[config.mk]
export PLATFORM = asap7
export DESIGN_NAME = pattern_tx_flat
export DESIGN_NICKNAME = d
export VERILOG_FILES = /design/src/rtl/pattern_tx_if.sv /design/src/rtl/pattern_tx.sv /design/src/flat_wrapper.sv
export SDC_FILE = /design/constraint.sdc
export NUM_CORES = 1
export LEC_CHECK = 0
export CORE_MARGIN = 2
export CORE_UTILIZATION = 45
export CORNER = WC
export CTS_BUF_LIST = BUFx4_ASAP7_75t_R BUFx8_ASAP7_75t_R
export DETAILED_ROUTE_END_ITERATION = 10
export DONT_BUFFER_PORTS = 1
export SLEW_MARGIN = 20
export SYNTH_ARGS = -nofsm -noshare
export SYNTH_HDL_FRONTEND = slang
export SYNTH_SLANG_ARGS = --single-unit
[constraint.sdc]
# times in ps, capacitances in fF
create_clock -name clk -period 403 [get_ports clk]
set_input_delay 80.6 -clock clk [delete_from_list [all_inputs] [get_ports clk]]
set_output_delay 80.6 -clock clk [all_outputs]
set_load 1 [all_outputs]
[src/rtl/pattern_tx_if.sv]
// Load port and serial output bundle for pattern_tx.
// The master drives the load request; the slave (the transmitter) drives the serial line.
interface pattern_tx_if #(
    parameter int WIDTH = 16
);
    localparam int LW = $clog2(WIDTH + 1);

    logic             load_valid;
    logic             load_ready;
    logic [WIDTH-1:0] pattern;
    logic [LW-1:0]    len;
    logic [3:0]       rpt;
    logic             abort;
    logic             op;
    logic             op_valid;
    logic             busy;
    logic             done;

    modport master (
        output load_valid, pattern, len, rpt, abort,
        input  load_ready, op, op_valid, busy, done
    );

    modport slave (
        input  load_valid, pattern, len, rpt, abort,
        output load_ready, op, op_valid, busy, done
    );
endinterface

[src/rtl/pattern_tx.sv]
// Serial pattern transmitter: sends a captured word MSB-first, one bit per clock,
// repeating the frame rpt extra times with GAP idle cycles between frames.
module pattern_tx #(
    parameter int WIDTH = 16,
    parameter int GAP   = 1
) (
    input logic         clk,
    input logic         reset,
    pattern_tx_if.slave tx
);
    localparam int LW = $clog2(WIDTH + 1);

    typedef enum logic [1:0] {
        S_IDLE,
        S_SEND,
        S_GAP,
        S_FIN
    } state_t;

    state_t           state_q, state_d;
    logic [WIDTH-1:0] pat_q, pat_d;
    logic [LW-1:0]    len_q, len_d;
    logic [LW-1:0]    idx_q, idx_d;
    logic [3:0]       frm_q, frm_d;
    logic [3:0]       gap_q, gap_d;
    logic [LW-1:0]    eff_len;
    logic [WIDTH-1:0] bit_mask;

    // Out-of-range lengths fall back to the full word.
    always_comb begin
        if (tx.len == '0 || tx.len > LW'(WIDTH)) begin
            eff_len = LW'(WIDTH);
        end else begin
            eff_len = tx.len;
        end
    end

    always_comb begin
        state_d = state_q;
        pat_d   = pat_q;
        len_d   = len_q;
        idx_d   = idx_q;
        frm_d   = frm_q;
        gap_d   = gap_q;
        case (state_q)
            S_IDLE: begin
                if (tx.load_valid) begin
                    pat_d   = tx.pattern;
                    len_d   = eff_len;
                    idx_d   = eff_len - LW'(1);
                    frm_d   = tx.rpt;
                    state_d = S_SEND;
                end
            end
            S_SEND: begin
                if (tx.abort) begin
                    state_d = S_IDLE;
                end else if (idx_q != '0) begin
                    idx_d = idx_q - LW'(1);
                end else if (frm_q != '0) begin
                    frm_d = frm_q - 4'd1;
                    if (GAP == 0) begin
                        idx_d = len_q - LW'(1);
                    end else begin
                        gap_d   = 4'(GAP - 1);
                        state_d = S_GAP;
                    end
                end else begin
                    state_d = S_FIN;
                end
            end
            S_GAP: begin
                if (tx.abort) begin
                    state_d = S_IDLE;
                end else if (gap_q == '0) begin
                    idx_d   = len_q - LW'(1);
                    state_d = S_SEND;
                end else begin
                    gap_d = gap_q - 4'd1;
                end
            end
            S_FIN: begin
                state_d = S_IDLE;
            end
            default: begin
                state_d = S_IDLE;
            end
        endcase
    end

    always_ff @(posedge clk or negedge reset) begin
        if (!reset) begin
            state_q <= S_IDLE;
            idx_q   <= '0;
            frm_q   <= '0;
            gap_q   <= '0;
        end else begin
            state_q <= state_d;
            idx_q   <= idx_d;
            frm_q   <= frm_d;
            gap_q   <= gap_d;
        end
    end

    // Captured word is only observed while SEND is active, so it needs no reset.
    always_ff @(posedge clk) begin
        pat_q <= pat_d;
        len_q <= len_d;
    end

    assign bit_mask = {{(WIDTH-1){1'b0}}, 1'b1} << idx_q;

    assign tx.load_ready = (state_q == S_IDLE);
    assign tx.op_valid   = (state_q == S_SEND);
    assign tx.op         = (state_q == S_SEND) && |(pat_q & bit_mask);
    assign tx.busy       = (state_q == S_SEND) || (state_q == S_GAP);
    assign tx.done       = (state_q == S_FIN);
endmodule

[src/flat_wrapper.sv]
// flat-port wrapper written by rule: the top's interface ports become plain ports
module pattern_tx_flat 
#(
    parameter int WIDTH = 16,
    parameter int GAP   = 1
)
  (clk, reset, tx_load_valid, tx_pattern, tx_len, tx_rpt, tx_abort, tx_load_ready, tx_op, tx_op_valid, tx_busy, tx_done);
  pattern_tx_if #(.WIDTH(WIDTH)) tx_i ();
  input logic clk;
  input logic reset;
  input wire logic [$bits(tx_i.load_valid)-1:0] tx_load_valid;
  input wire logic [$bits(tx_i.pattern)-1:0] tx_pattern;
  input wire logic [$bits(tx_i.len)-1:0] tx_len;
  input wire logic [$bits(tx_i.rpt)-1:0] tx_rpt;
  input wire logic [$bits(tx_i.abort)-1:0] tx_abort;
  output wire logic [$bits(tx_i.load_ready)-1:0] tx_load_ready;
  output wire logic [$bits(tx_i.op)-1:0] tx_op;
  output wire logic [$bits(tx_i.op_valid)-1:0] tx_op_valid;
  output wire logic [$bits(tx_i.busy)-1:0] tx_busy;
  output wire logic [$bits(tx_i.done)-1:0] tx_done;
  assign tx_i.load_valid = tx_load_valid;
  assign tx_i.pattern = tx_pattern;
  assign tx_i.len = tx_len;
  assign tx_i.rpt = tx_rpt;
  assign tx_i.abort = tx_abort;
  assign tx_load_ready = tx_i.load_ready;
  assign tx_op = tx_i.op;
  assign tx_op_valid = tx_i.op_valid;
  assign tx_busy = tx_i.busy;
  assign tx_done = tx_i.done;
  pattern_tx #(.WIDTH(WIDTH), .GAP(GAP)) u_core (.clk(clk), .reset(reset), .tx(tx_i));
endmodule
Word level (Yosys, flattened, before mapping)
Index checks and enable logic that the tools add are counted.
{ "totals": {"out_inout_bits": 5, "word_cells": 69, "register_bits": 36, "input_bits": 29} }
{ "classes": {"mux": 25, "magnitude_cmp": 1, "n_shift": 1, "eq_ne": 13, "add_sub_neg": 5, "bitwise_logic": 1, "n_reduce_logical": 17} }
{ "op_table": {"columns": ["cell", "count"], "rows": [
  ["$mux W4", 9],
  ["$mux W5", 6],
  ["$and A16 B16 Y16", 1],
  ["$pmux W4 S2", 2],
  ["$reduce_or A16 Y1", 1],
  ["$shl A1 B5 Y16 const A", 1],
  ["$pmux W5 S3", 1],
  ["$sub A5 B1 Y5 const B", 3],
  ["$reduce_and A6 Y1", 2],
  ["$mux W2", 5],
  ["$ne A2 B2 Y1 const B", 5],
  ["$pmux W2 S4", 1],
  ["$sub A4 B1 Y4 const B", 2],
  ["$ne A2 B1 Y1 const B", 3],
  ["$gt A5 B5 Y1 const B", 1],
  ["$logic_not A5 Y1", 1],
  ["$reduce_and A5 Y1", 1],
  ["$reduce_bool A5 Y1", 1],
  ["$eq A2 B2 Y1 const B", 2],
  ["$logic_not A4 Y1", 1],
  ["$reduce_bool A2 Y1", 2],
  ["$reduce_bool A4 Y1", 1],
  ["$ne A3 B2 Y1 const B", 1],
  ["$ne A3 B3 Y1 const B", 1],
  ["other kinds (8)", 9]
]} }

Logic depth before layout (Yosys ltp)
Gate-level depths: netlist (run 1).
{ "depth": {"word_depth": 6, "ltp_mapped": 7, "depth_no_buf": 6} }

Worst setup path after synthesis (run 1)
No wires, ideal clock.
{ "synth_path": {"path_type": "register to output", "from": "reg u_core.idx_q[2]", "to": "out tx_op", "path_stages_with_launch": 7, "t_arrival_ps": 374.9, "setup_slack_ps": -52.5, "n_path_buf": 0, "cell_sequence": "DFFASRHQNx1 > INVx1 > OA211x2 > OA21x2 > OR4x1 > AND3x1 > OA21x2"} }
{ "synth_between": {"elab_chain_len": 4} }
{ "synth_lines": {"columns": ["element", "line_no", "source"], "rows": [
  ["from (decl)", "pattern_tx.sv:23", "logic [LW-1:0] idx_q, idx_d;"],
  ["from (signal assigned)", "pattern_tx.sv:99", "idx_q <= idx_d;"],
  ["$shl A1 B5 Y16", "pattern_tx.sv:111", "assign bit_mask = {{(WIDTH-1){1'b0}}, 1'b1} << idx_q;"],
  ["$and A16 B16 Y16", "pattern_tx.sv:115", "assign tx.op = (state_q == S_SEND) && |(pat_q & bit_mask);"],
  ["$reduce_or A16 Y1", "pattern_tx.sv:115", null],
  ["$logic_and A1 B1 Y1", "pattern_tx.sv:115", null],
  ["to (decl)", "flat_wrapper.sv:17", "output wire logic [$bits(tx_i.op)-1:0] tx_op;"]
]} }
Every way passes these cells.

Final worst setup path (run 1)
{ "layout_path": {"from": "reg u_core.idx_q[1]", "to": "out tx_op"} }
Same word-level chain as after synthesis.

==> metrics.md, run 1 <==
| Metric | Value |
|---|---|
| Outcome | finished with violations |
| Failing checks | setup timing |
| DR WL M4 | 57 um |
| Final hold vios | 0 |
| Io pins | 34 |
| CP Class | flop to output pin |
| Capture point of the worst path | tx_op |
| Slew Viols, Final | 0 |
| Initial Util | 46.5% |
| Tot Pwr | 0.540 mW |
| CTS Buf Count | 5 |
| Hold Slack | 5.15 ps |
| H-tree Lvls | 2 |
| Hold_sp | tx_abort |
| Final min period | 502 ps |
| Routed WL per cell | 1.79 um |
| First-pass GRT wire length | 1050 um |
| Vias | 2407 |
| Crit Path Max Fanout | 5 |
| Crit path launch | u_core.idx_q[1] |
| Synthesized area | 30.9 um2 |
| M2 WL | 273 um |
| Worst path cell trace | BUFx3 -> NAND2x1 -> OA211x2 -> OA21x2 -> OR4x1 -> AND3x1 -> OA21x2 |
| Die H | 12.3 um |
| CP top delay family | compound AO/OA/AOI/OAI gates |
| Synth Instances | 241 |
| Clk sinks | 36 |
| DRT Wirelength | 668 um |
| Die W | 12.3 um |
| Post-route ant nets | 0 |
| Crit. End Element | output pin |
| Vias per cell | 6.45 |
| Clock buffer depth | 2 |
| P&R area growth vs syn | 24.5% |
| TNS Setup | -135 ps |
| # diodes | 0 |
| GPL Wtd Cong | 0.560 |
| Most common cell after layout, fill and taps aside | AO21x1 |
| VDD IR max | 3.31 mV |
| Fin nets | 341 |
| HP Class | input port to flop |
| Leak pwr | 415 nW |
| Crit-path most repeated cell | OA21x2 |
| Die Area | 151 um2 |
| Num rows | 30 |
| Share of post-route cells with drive strength above 1 | 36.7% |
| Worst path depth | 7 |
| Pwr Density | 14000 nW/um2 |
| WL M3 | 297 um |
| Req. time, crit path | 322 ps |
| Worst flop-to-flop path endpoint | u_core.idx_q[4] |
| Core area | 66.5 um2 |
| CTS root buf | BUFx4 |
| Worst-path clk slew | 33 ps |
| Finished Layout Cells | 373 |
| Worst R2R Setup Slack | -24 ps |
| IO buf count | 0 |
| 1st-iter DRT viols | 100 |
| Latest clock arrival within the worst-skew pair | 79 ps |
| Syn. warnings | 1 |
| Post-synthesis area per instance | 0.128 um2 |
| CP arrival | 422 ps |
| Vias in the first global route | 2148 |
| Worst Max-Slew Pin Slew | 107 ps |
| Pre-CTS WS | -28.1 ps |
| Yosys cell types | 35 |
| Overflow after GRT | 0 |
| Peak per-stage delay on the critical path | 92 ps |
| Sequential area share after synthesis | 38.2% |
| CP Launch Type | flop |
| Final setup violation count | 7 |
| CTS tree | built |
| Layout Skew | 4.30 ps |
| Placed insts | 334 |
| Final WS setup | -99.5 ps |
| Gr usage total | 5.39% |
| Largest net degree at the start of global routing | 18 |
| # DRC | 0 |
| Slowest cell on crit path | DFFASRHQNx1 |
| Unrepaired setup endpoints after global routing | yes |
| Seq cells post-synth | 36 |
| R2R cell count | 7 |
| Max-cap violations | 0 |
| Achievable Freq | 1990 MHz |
| Most frequent cells in the layout | AO21x1 (45), BUFx2 (43), AND3x1 (22), DFFHQNx1 (21), INVx1 (18) |
| Buf/Inv on CP | 1 |
| Worst r2r src | u_core.state_q[1] |
| DR pass1 iterations | 4 |
| Fin crit share | 125% |
| Slew HR | 66.5% |
| Hpwl dp | 478 um |
## Yosys cell counts, drive strengths merged
cell type | count | area (um2)
AO21 | 47 | 4.13
INV | 23 | 1.05
AND3 | 22 | 1.92
DFFHQN | 21 | 6.12
NOR2 | 17 | 1.49
BUF | 15 | 1.53
DFFASRHQN | 15 | 5.69
NAND2 | 13 | 1.14
OA21 | 10 | 1.02
AND2 | 7 | 0.612
AND4 | 7 | 0.744
OR3 | 7 | 0.612
AOI21 | 6 | 0.700
OA22 | 6 | 0.875
OR4 | 6 | 0.642
OAI21 | 4 | 0.467
XOR2 | 3 | 0.481
AND5 | 2 | 0.408
OA211 | 2 | 0.233
AO22 | 1 | 0.131
AO32 | 1 | 0.117
AOI211 | 1 | 0.175
NAND3 | 1 | 0.160
NOR3 | 1 | 0.160
OR2 | 1 | 0.0875
TIEHI | 1 | 0.0437
XNOR2 | 1 | 0.175
## report_power, final
group / switching [mW] / total, mW / internal (mW)
logic: 0.140 / 0.312 / 0.172
clock network: 0.0287 / 0.0514 / 0.0226
registers: 0.0257 / 0.176 / 0.150
## layout make-up
cell class	instances	area [um2]
inverters	23	1.09
well taps	60	1.75
flip-flops and latches	36	11.8
clock inverters	2	0.146
clock buffers	6	0.612
tie cells	15	0.656
repair buffers	65	5.73
multi-input cells	166	16.7
fillers	390	28.0
## stage by stage
stage	instance area, um2	util, %
final	38.5	57.9
after global routing	38.5	57.9
after CTS	36.6	55.0
after detailed placement	34.5	51.9
after global placement	34.5	51.9
after floorplan	31.6	-
## sequential cells by signal, indices dropped and copies added, names as in the netlist
register / cells
u_core.idx_q: 5
u_core.len_q: 5
u_core.state_q: 2
u_core.pat_q: 16
u_core.frm_q: 4
u_core.gap_q: 4
## worst min-delay path by stage
stage,end,slack [ps],depth (start not counted)
final,u_core.gap_q[3],5,2
after global routing,u_core.gap_q[3],1,2
after CTS,u_core.pat_q[10],2,1
after detailed placement,u_core.gap_q[3],53,0
after global placement,u_core.gap_q[0],53,0
after floorplan,u_core.frm_q[0],52,0
## cells by family after synthesis
group,after synthesis,synth area share [%]
buf+inv,38,8.35
xor+xnor,4,2.12
compound gates,78,25.4
other cells,1,0.142
flops,36,38.2
simple gates,84,25.8
## metal layers
metal	part of all wire (%)	global-route usage [%]
M2	41	12.2
M3	44	9.98
M4	8.5	1.96
M5	5.7	2.25
M6	0	0
M7	0	0
## what timing repair did
item | 4_1_cts | 5_1_grt
hold buffers | 2 | 12
pin swaps | 4 | 11
setup endpoints to repair | 11 | 25
endpoints found under the hold margin | 16 | 12
gates cloned | 1 | 1
gates resized for setup | 13 | 15
setup buffers | 11 | 5
(Power assumes the default switching activity.)
==> run 2: changes to the inputs <==
--- a/config.mk
+++ b/config.mk
@@ -6,11 +6,12 @@
 export NUM_CORES = 1
 export LEC_CHECK = 0
 export CORE_MARGIN = 2
-export CORE_UTILIZATION = 45
+export CORE_UTILIZATION = 58
 export CORNER = WC
 export CTS_BUF_LIST = BUFx4_ASAP7_75t_R BUFx8_ASAP7_75t_R
 export DETAILED_ROUTE_END_ITERATION = 10
 export DONT_BUFFER_PORTS = 1
+export PLACE_DENSITY = 0.79
 export SLEW_MARGIN = 20
 export SYNTH_ARGS = -nofsm -noshare
 export SYNTH_HDL_FRONTEND = slang
==> run 2 against run 1 <==
Against the previous run: the flow still finishes with violations (setup timing); critical path type unchanged; maximum frequency up 1.6%; sequential power about the same; register-to-register slack worse by 19 ps; setup slack better by 8.0 ps; die area down 15%; highest routed layer unchanged; first-iteration DRC count down 30%; core utilization up 17 points; sequential share of layout area up 0.29 points; via count up 0.33%; hold slack worse by 2.6 ps.
==> metrics.md, run 2 (synthesized netlist as in run 1, its figures left out) <==
| Metric | Value |
|---|---|
| Leak pwr | 414 nW (-0.38%) |
| Initial Util | 60.9% (+14 points) |
| H-tree Lvls | 2 (unchanged) |
| Placed insts | 325 (-2.7%) |
| Max reg flops | 16 (unchanged) |
| CP top delay family | compound AO/OA/AOI/OAI gates |
| Fin util | 75.0% (+17 points) |
| Final WS setup | -91.5 ps (+7.95 ps) |
| Pwr Density | 14100 nW/um2 (+0.67%) |
| Post-route ant nets | 0 (unchanged) |
| Clock buffer depth | 2 (unchanged) |
| CP Launch Type | flop |
| Worst Max-Slew Pin Slew | 105 ps (-2.35 ps) |
| Placed instance area | 34.3 um2 (-0.63%) |
| Req. time, crit path | 322 ps (about the same) |
| Crit-path most repeated cell | OA21x2 |
| Vias in the first global route | 2114 (-1.6%) |
| HP Class | input port to flop |
| Most common cell after layout, fill and taps aside | AO21x1 |
| Outcome | finished with violations |
| Final Cell Area | 38.1 um2 (-0.95%) |
| Die Area | 128 um2 (-15%) |
| Fin nets | 339 (-0.59%) |
| Clk sinks | 36 (unchanged) |
| Top flop regs | u_core.pat_q (16), u_core.idx_q (5), u_core.len_q (5) |
| DR pass1 iterations | 3 (-1) |
| Max-cap violations | 0 (unchanged) |
| Failing checks | setup timing |
| Share of post-route cells with drive strength above 1 | 36.7% (-0.085 points) |
| Peak per-stage delay on the critical path | 91 ps (about the same) |
| Die W | 11.3 um (-8.0%) |
| CTS Buf Count | 5 (unchanged) |
| Fin crit share | 123% (-2.0 points) |
| Slew HR | 67.3% (+0.74 points) |
| Worst path cell trace | BUFx6f -> NAND2x1 -> OA211x2 -> OA21x2 -> OR4x1 -> AND3x1 -> OA21x2 |
| CP arrival | 414 ps (-8 ps) |
| Latest clock arrival within the worst-skew pair | 81 ps (+2 ps) |
| Slew Viols, Final | 0 (unchanged) |
| Num rows | 26 (-13%) |
| # diodes | 0 (unchanged) |
| Final min period | 495 ps (-7.95 ps) |
| CTS tree | built |
| Hpwl dp | 462 um (-3.4%) |
| Crit. End Element | output pin |
| P&R area growth vs syn | 23.3% |
| Die H | 11.3 um (-8.0%) |
| IO buf count | 0 (unchanged) |
| Unrepaired setup endpoints after global routing | yes |
| VDD IR max | 3.35 mV (+1.3%) |
| 1st-iter DRT viols | 70 (-30%) |
| Buf/Inv on CP | 1 (unchanged) |
| Most frequent cells in the layout | AO21x1 (45), BUFx2 (41), AND3x1 (21), DFFHQNx1 (21), INVx1 (19) |
| Fillers | 266 (-32%) |
| CTS root buf | BUFx4 |
| DRT Wirelength | 666 um (-0.30%) |
| CP Class | flop to output pin |
| Final hold vios | 0 (unchanged) |
| Worst R2R Setup Slack | -43 ps (-19 ps) |
| Worst-path clk slew | 36 ps (+3 ps) |
| Crit Path Max Fanout | 7 (+2) |
| GPL Wtd Cong | 0.566 (+1.1%) |
| Achievable Freq | 2020 MHz (+1.6%) |
| Vias per cell | 6.65 (+3.1%) |
| Final setup violation count | 16 (+9) |
| Reg with most FFs | u_core.pat_q |
| Slowest cell on crit path | DFFASRHQNx1 |
| # DRC | 0 (unchanged) |
| Layout Skew | 5.69 ps (+1.39 ps) |
| Finished Layout Cells | 363 (-2.7%) |
| Tot Pwr | 0.538 mW (-0.28%) |
| Routed WL per cell | 1.83 um (+2.4%) |
| Overflow after GRT | 0 (unchanged) |
| Gr usage total | 6.04% (+0.65 points) |
| Vias | 2415 (+0.33%) |
| First-pass GRT wire length | 998 um (-5.2%) |
| Io pins | 34 (unchanged) |
| Core area | 50.8 um2 (-24%) |
| Largest net degree at the start of global routing | 27 (+9) |
-- run 2: per-stage QoR --
| stage | worst slack (ps) | hold slack [ps] | TNS [ps] |
|---|---|---|---|
| after floorplan | -34.9 | 52.4 | -68.2 |
| after global placement | -0.193 | 53.1 | -0.193 |
| after detailed placement | -5.16 | 53.0 | -8.29 |
| after CTS | -92.8 | 1.45 | -459 |
| after global routing | -107 | 0.0329 | -690 |
| final | -91.5 | 2.50 | -559 |
-- run 2: what timing repair did --
item,CTS,global route
cloned,1,2
endpoints found under the hold margin,16,10
setup buffers,11,4
hold buffers,2,10
gates resized for setup,13,10
setup endpoints to repair,5,20
pin swaps,7,5
-- run 2: per-layer routing --
layer  vias to the layer above  global-route usage, %  wire (um)
M1                         956                      -          -
M2                        1272                   13.5        256
M3                         162                   10.8        300
M4                          25                   3.11         78
M5                           0                   2.24         32
M6                           0                      0          0
M7                           -                      0          0
-- run 2: where the power goes --
group	total, mW	switching, mW	internal, mW
Combinational	0.313	0.141	0.171
Clock	0.0489	0.0290	0.0199
Sequential	0.176	0.0261	0.150
-- run 2: worst paths after layout --
| path | start | to | cells past startpoint |
|---|---|---|---|
| max | u_core.idx_q[1] | tx_op | 7 |
| min | tx_rpt[3] | u_core.frm_q[3] | 1 |
| max reg2reg | u_core.idx_q[1] | u_core.frm_q[0] | 8 |
| min reg2reg | u_core.len_q[4] | u_core.len_q[4] | 1 |
| max in group asynchronous | reset | u_core.idx_q[4] | 1 |
| min in group asynchronous | reset | u_core.frm_q[0] | 1 |
-- run 2: final cells by class --
cell class	count	area, um2	share of cell area, %
clock buffers	5	0.510	1.34
clock inverters	3	0.219	0.574
inverters	23	1.08	2.83
multi-input cells	166	16.8	44.0
flip-flops and latches	36	11.8	31.0
well taps	52	1.52	3.98
tie cells	15	0.656	1.72
repair buffers	63	5.57	14.6
-- run 2: worst reg2reg max path, delay by kind of cell (launching register included) --
kind	cells	stage delay (ps)
AO/OA/AOI/OAI	3	147
buffers and inverters	3	91
AND/OR/NAND/NOR	2	92
flip-flops	1	91
